===== src/rtl/midi_note_decoder.sv =====
// midi_note_decoder
//   Parses a serial MIDI byte stream into note events for a monophonic
//   envelope generator. Last-note priority: every accepted note-on takes
//   over the held note. A note-off only releases the note that is held.
//
// Ports
//   clk         in   system clock
//   rst_b       in   synchronous active-low reset
//   byte_in     in   [7:0] received MIDI byte
//   byte_valid  in   byte_in is valid this cycle
//   note_on     out  one-cycle strobe: a new note started
//   note_off    out  one-cycle strobe: the held note was released
//   note        out  [6:0] last note number started
//   velocity    out  [6:0] velocity of the last note-on
//   gate        out  high while a note is held
//   err_count   out  [7:0] data bytes dropped for lack of a status, saturating
//
// Handshake: byte_valid/byte_in form a valid-only stream. There is no ready,
// so every cycle with byte_valid high consumes exactly one byte.
//
// The parser state is held in state_q (type state_t). A bind checker can
// observe it there.

module midi_note_decoder #(
    parameter logic [3:0] CHANNEL = 4'd0,
    parameter bit         OMNI    = 1'b0
) (
    input  logic       clk,
    input  logic       rst_b,
    input  logic [7:0] byte_in,
    input  logic       byte_valid,
    output logic       note_on,
    output logic       note_off,
    output logic [6:0] note,
    output logic [6:0] velocity,
    output logic       gate,
    output logic [7:0] err_count
);

    typedef enum logic [2:0] {
        WAIT_STATUS,
        DATA1,
        DATA2,
        SYSEX,
        SKIP
    } state_t;

    state_t     state_q, state_n;
    logic [7:0] rs_q, rs_n;              // running status byte
    logic       rs_valid_q, rs_valid_n;
    logic [6:0] d1_q, d1_n;
    logic [1:0] skip_q, skip_n;          // data bytes still to discard in SKIP
    logic [7:0] err_q, err_n;
    logic [6:0] note_q, note_n;
    logic [6:0] vel_q, vel_n;
    logic       gate_q, gate_n;
    logic       on_q, on_n;
    logic       off_q, off_n;

    logic       is_realtime;
    logic       is_status;
    logic       one_byte_msg;
    logic       chan_ok;
    logic       complete;
    logic [6:0] msg_d1;
    logic [6:0] msg_d2;

    assign is_realtime  = (byte_in >= 8'hF8);
    assign is_status    = byte_in[7];
    // Program change and channel pressure carry a single data byte.
    assign one_byte_msg = (rs_q[7:4] == 4'hC) || (rs_q[7:4] == 4'hD);
    assign chan_ok      = OMNI || (rs_q[3:0] == CHANNEL);

    always_comb begin
        state_n    = state_q;
        rs_n       = rs_q;
        rs_valid_n = rs_valid_q;
        d1_n       = d1_q;
        skip_n     = skip_q;
        err_n      = err_q;
        note_n     = note_q;
        vel_n      = vel_q;
        gate_n     = gate_q;
        on_n       = 1'b0;
        off_n      = 1'b0;
        complete   = 1'b0;
        msg_d1     = d1_q;
        msg_d2     = 7'd0;

        if (byte_valid && !is_realtime) begin
            if (is_status) begin
                // Any status byte abandons whatever message was in progress.
                if (byte_in < 8'hF0) begin
                    rs_n       = byte_in;
                    rs_valid_n = 1'b1;
                    state_n    = DATA1;
                end else begin
                    case (byte_in)
                        8'hF0: begin
                            rs_valid_n = 1'b0;
                            state_n    = SYSEX;
                        end
                        8'hF1, 8'hF3: begin
                            rs_valid_n = 1'b0;
                            skip_n     = 2'd1;
                            state_n    = SKIP;
                        end
                        8'hF2: begin
                            rs_valid_n = 1'b0;
                            skip_n     = 2'd2;
                            state_n    = SKIP;
                        end
                        8'hF7: begin
                            state_n = WAIT_STATUS;
                        end
                        default: begin
                            rs_valid_n = 1'b0;
                            state_n    = WAIT_STATUS;
                        end
                    endcase
                end
            end else begin
                case (state_q)
                    WAIT_STATUS, DATA1: begin
                        // In WAIT_STATUS, running status lets the byte start a new message.
                        if (state_q == DATA1 || rs_valid_q) begin
                            d1_n = byte_in[6:0];
                            if (one_byte_msg) begin
                                complete = 1'b1;
                                msg_d1   = byte_in[6:0];
                                state_n  = WAIT_STATUS;
                            end else begin
                                state_n = DATA2;
                            end
                        end else if (err_q != 8'hFF) begin
                            err_n = err_q + 8'd1;
                        end
                    end
                    DATA2: begin
                        complete = 1'b1;
                        msg_d2   = byte_in[6:0];
                        state_n  = WAIT_STATUS;
                    end
                    SKIP: begin
                        skip_n = skip_q - 2'd1;
                        if (skip_q <= 2'd1) begin
                            state_n = WAIT_STATUS;
                        end
                    end
                    default: begin
                        // SYSEX payload is discarded.
                    end
                endcase
            end
        end

        if (complete && chan_ok) begin
            if (rs_q[7:4] == 4'h9 && msg_d2 != 7'd0) begin
                note_n = msg_d1;
                vel_n  = msg_d2;
                gate_n = 1'b1;
                on_n   = 1'b1;
            end else if ((rs_q[7:4] == 4'h8 || rs_q[7:4] == 4'h9) &&
                         gate_q && msg_d1 == note_q) begin
                gate_n = 1'b0;
                off_n  = 1'b1;
            end
        end
    end

    always_ff @(posedge clk) begin
        if (!rst_b) begin
            state_q    <= WAIT_STATUS;
            rs_q       <= 8'd0;
            rs_valid_q <= 1'b0;
            d1_q       <= 7'd0;
            skip_q     <= 2'd0;
            err_q      <= 8'd0;
            note_q     <= 7'd0;
            vel_q      <= 7'd0;
            gate_q     <= 1'b0;
            on_q       <= 1'b0;
            off_q      <= 1'b0;
        end else begin
            state_q    <= state_n;
            rs_q       <= rs_n;
            rs_valid_q <= rs_valid_n;
            d1_q       <= d1_n;
            skip_q     <= skip_n;
            err_q      <= err_n;
            note_q     <= note_n;
            vel_q      <= vel_n;
            gate_q     <= gate_n;
            on_q       <= on_n;
            off_q      <= off_n;
        end
    end

    assign note_on   = on_q;
    assign note_off  = off_q;
    assign note      = note_q;
    assign velocity  = vel_q;
    assign gate      = gate_q;
    assign err_count = err_q;

endmodule


===== config.mk =====
export PLATFORM = asap7
export DESIGN_NAME = midi_note_decoder
export DESIGN_NICKNAME = d
export VERILOG_FILES = /design/src/rtl/midi_note_decoder.sv
export SDC_FILE = /design/constraint.sdc
export NUM_CORES = 1
export LEC_CHECK = 0
export BUFFER_PORTS_ARGS = -buffer_cell BUFx2_ASAP7_75t_R
export CAP_MARGIN = 25
export CORE_MARGIN = 2
export CORE_UTILIZATION = 49
export CORNER = TC
export DETAILED_ROUTE_END_ITERATION = 10
export PLACE_DENSITY = 0.72
export SYNTH_ARGS = -nofsm -noshare
export SYNTH_HDL_FRONTEND = slang
export SYNTH_SLANG_ARGS = --single-unit

===== constraint.sdc =====
# times in ps, capacitances in fF
create_clock -name clk -period 330 [get_ports clk]
set_input_delay 66 -clock clk [delete_from_list [all_inputs] [get_ports clk]]
set_output_delay 66 -clock clk [all_outputs]
set_load 2 [all_outputs]

==> results.md <==
- Nets: around 370
- Internal power: 0.0002266 W
- Synth Register Bits: between 40 and 50
- Die Ht: between 10 and 15 microns
- Pwr dens: ~7300 nW/um^2
- Leading post-synthesis cells by cell area: DFFHQNx1 35%, NAND2x1 8.3%, OA211x2 7.7%
- Largest net degree at the start of global routing: 30
- Die extent in x: between 10 and 15 microns
- CTS Buffer Depth: 2
- Clk pin slew, worst setup/hold paths: 47 ps
- Core Rows: 31
- Crit share post-route: between 90 and 100%
- # setup viols final: 0
- RSZ-0062 raised after global routing: no
- Placed Cells: roughly 420
- Asr flop ratio synth: 0%
- Crit path DAT: approximately 360 ps
- Clk Latency, worst-skew pair: ~59 ps
- Outcome: finished clean
- Switch Pwr: approximately 0.00009 W
- Antenna diodes: 0
- DRT iter0 DRCs: 80
- Drt wl/cell: 1.768 microns
- Setup TNS: 0 ps
- Area growth, synth to finish: 14.72%
- Seq pwr share: 55.2%
- DP Area: between 40 and 50 sq um
- Number of distinct library cells after synthesis: 32
- Fmax: between 3000 and 4000 MHz
- Kind of end point of the critical path: flop
- Max VDD drop: 2.235 mV
- Non-filler cells, final: 426
- # fillers: about 420
- Max_cap viols: 0
- Global route overflow: 0
- Routed vias: 2,788
- Leakage: around 42 nW
- Avg Cell Area, Syn: ~0.12 sq um
- CP Class: flop to flop
- Gpl congestion: ~0.52
- Num CTS Buffers: 5
- Pre-antenna DRT Iters: 3
- Slew Viols, Final: 0
- Clock network fraction of total power: between 20% and 30%
- DRC viols: 0
- Synth top area share: 35.37%
- # clock sinks: 46
- Post-CTS sizing: 0
- Crit start category: flop
- Port bufs: 35
- Worst Tran Pin Value: about 140 ps
- Top FF cell, synth: DFFHQNx1
- Synthesized cell area: 37.92 sq um
- Final Hold Vio Count: 0
- First-pass GRT wire length: about 1.2 mm
- Final setup margin: 10.40 ps
- Ys Warns: 1
- Clock skew: ~6.0 ps
- Seq/Total Area, Yosys: a little over a third
- Crit path max fanout: 9
- Root Driver: BUFx2
- Finished Core Util: around three fifths
- CP max stage cell: DFFHQNx1
- Dpl ws: -5.987 ps
- Worst hold-check path type: input pin to flop
- Worst slew margin: a little under three fifths
- Gate Count Post-Synth: roughly 320
- Final wirelength: roughly 750 microns
- Worst path most repeated cell: OA211x2
- Core region area: just over 70 sq um
- Detailed Place HPWL: about 570 microns
- Most area-hungry cell type in the Yosys netlist: DFFHQNx1
- Final ANT Viol Nets: 0
- Top-Level Pins: 36
- Most frequent cells in the layout: 46 x INVx1, 46 x DFFHQNx1, 40 x BUFx2
- Syn nets: 329
- Initial Utilization: between 50% and 60%
- Min Tclk post-route: between 300 and 400 ps
- Total track usage: about 5.7%
- Final instance area: 43.51 sq um
- Vias/cell: approximately 6.5
- Critical-path cell list: AND2x2 > OR5x1 > BUFx6f > OA31x2 > OA211x2 > OA211x2 > AO31x2 > AOI21x1
- H-tree levels: 2
- Vias in the first global route: roughly 2,500
- Max stage delay on crit path: between 60 and 70 ps
- Critical Path RT: 373 ps
- Combinational fraction of design power: 16.1%
- CTS tree: done
- Die ar.: approximately 160 sq um
- Switching share of power: between 20% and 30%
- Layout cell share with drive strength beyond 1: between 30% and 40%
[through the flow]
| step | total power (W) | hold WS (ps) |
|---|---|---|
| 2_1_floorplan | 0.0002227 | 54.58 |
| 3_3_place_gp | 0.0002331 | 57.44 |
| 3_5_place_dp | 0.0002333 | 57.24 |
| 4_1_cts | 0.0003169 | 47.03 |
| 5_1_grt | 0.0003250 | 45.17 |
| 6_report | 0.0003169 | 46.26 |
[critical path: cells and delay by family (launching register included)]
family	cells	cell delay (ps)
compound gates	5	130
simple gates	2	80
buf+inv	1	31
flops	1	62
[flip-flops by register name, indices dropped and copies added (netlist names)]
name / count
note: 7
gate: 1
note_on: 1
note_off: 1
skip_q: 2
rs_valid_q: 1
velocity: 7
d1_q: 7
state_q: 3
rs_q: 8
err_count: 8
[worst paths after layout]
kind	slack, ps	end	start	cells past startpoint
setup / recovery	10	gate	rs_valid_q	8
hold / removal	46	d1_q[6]	byte_in[6]	2
setup reg to reg	10	gate	rs_valid_q	8
hold reg to reg	58	rs_q[7]	rs_q[7]	1
[power by group through the flow]
stage	combinational, W	sequential (W)	clock (W)
global route	0.0000535	0.000176	0.0000960
CTS	0.0000508	0.000175	0.0000909
global placement	0.0000504	0.000183	0
floorplan	0.0000403	0.000182	0
finish	0.0000509	0.000175	0.0000909
detailed placement	0.0000506	0.000183	0
[layer usage]
layer / vias to the layer above / routed length (microns) / GRT usage (%)
M6: 0 / 0 / 0
M3: 143 / 320 / 10.04
M7: - / 0 / 0
M1: 1163 / - / -
M5: 0 / 19 / 1.286
M4: 16 / 81 / 2.198
M2: 1466 / 332 / 14.07
[area by class of cell]
class | count | area, sq um | share of cell area, %
Timing Repair Buffer | 59 | 4.826 | 11.09
Clock inverter | 2 | 0.1895 | 0.4357
Tap cell | 62 | 1.808 | 4.155
Clock buffer | 6 | 0.5686 | 1.307
Inverter | 46 | 2.012 | 4.625
Multi-Input combinational cell | 205 | 20.69 | 47.55
Sequential cell | 46 | 13.41 | 30.83
[synth_stat cells, types with 3 or more instances]
library cell / instances
AND2x2: 11
AO21x1: 10
OA21x2: 20
OA211x2: 25
INVx1: 46
BUFx2: 16
NOR2x1: 21
OR4x1: 4
AND4x1: 7
OAI21x1: 6
BUFx4f: 3
OR2x2: 8
AND5x1: 3
AOI21x1: 4
DFFHQNx1: 46
NAND2x1: 36
AND3x1: 22
OR3x1: 11
[logic make-up after synthesis]
kind of cell,share of synthesized area [%]
AO/OA/AOI/OAI,22.76
XOR/XNOR,1.307
buffers and inverters,10.07
flip-flops,35.37
AND/OR/NAND/NOR,30.49
[timing repair]
| item | in CTS | in global routing |
|---|---|---|
| hold buffers | 0 | 0 |
| setup buffers | 0 | 0 |
| setup endpoints to repair | 0 | 1 |
Power figures use the tool's default switching activity.
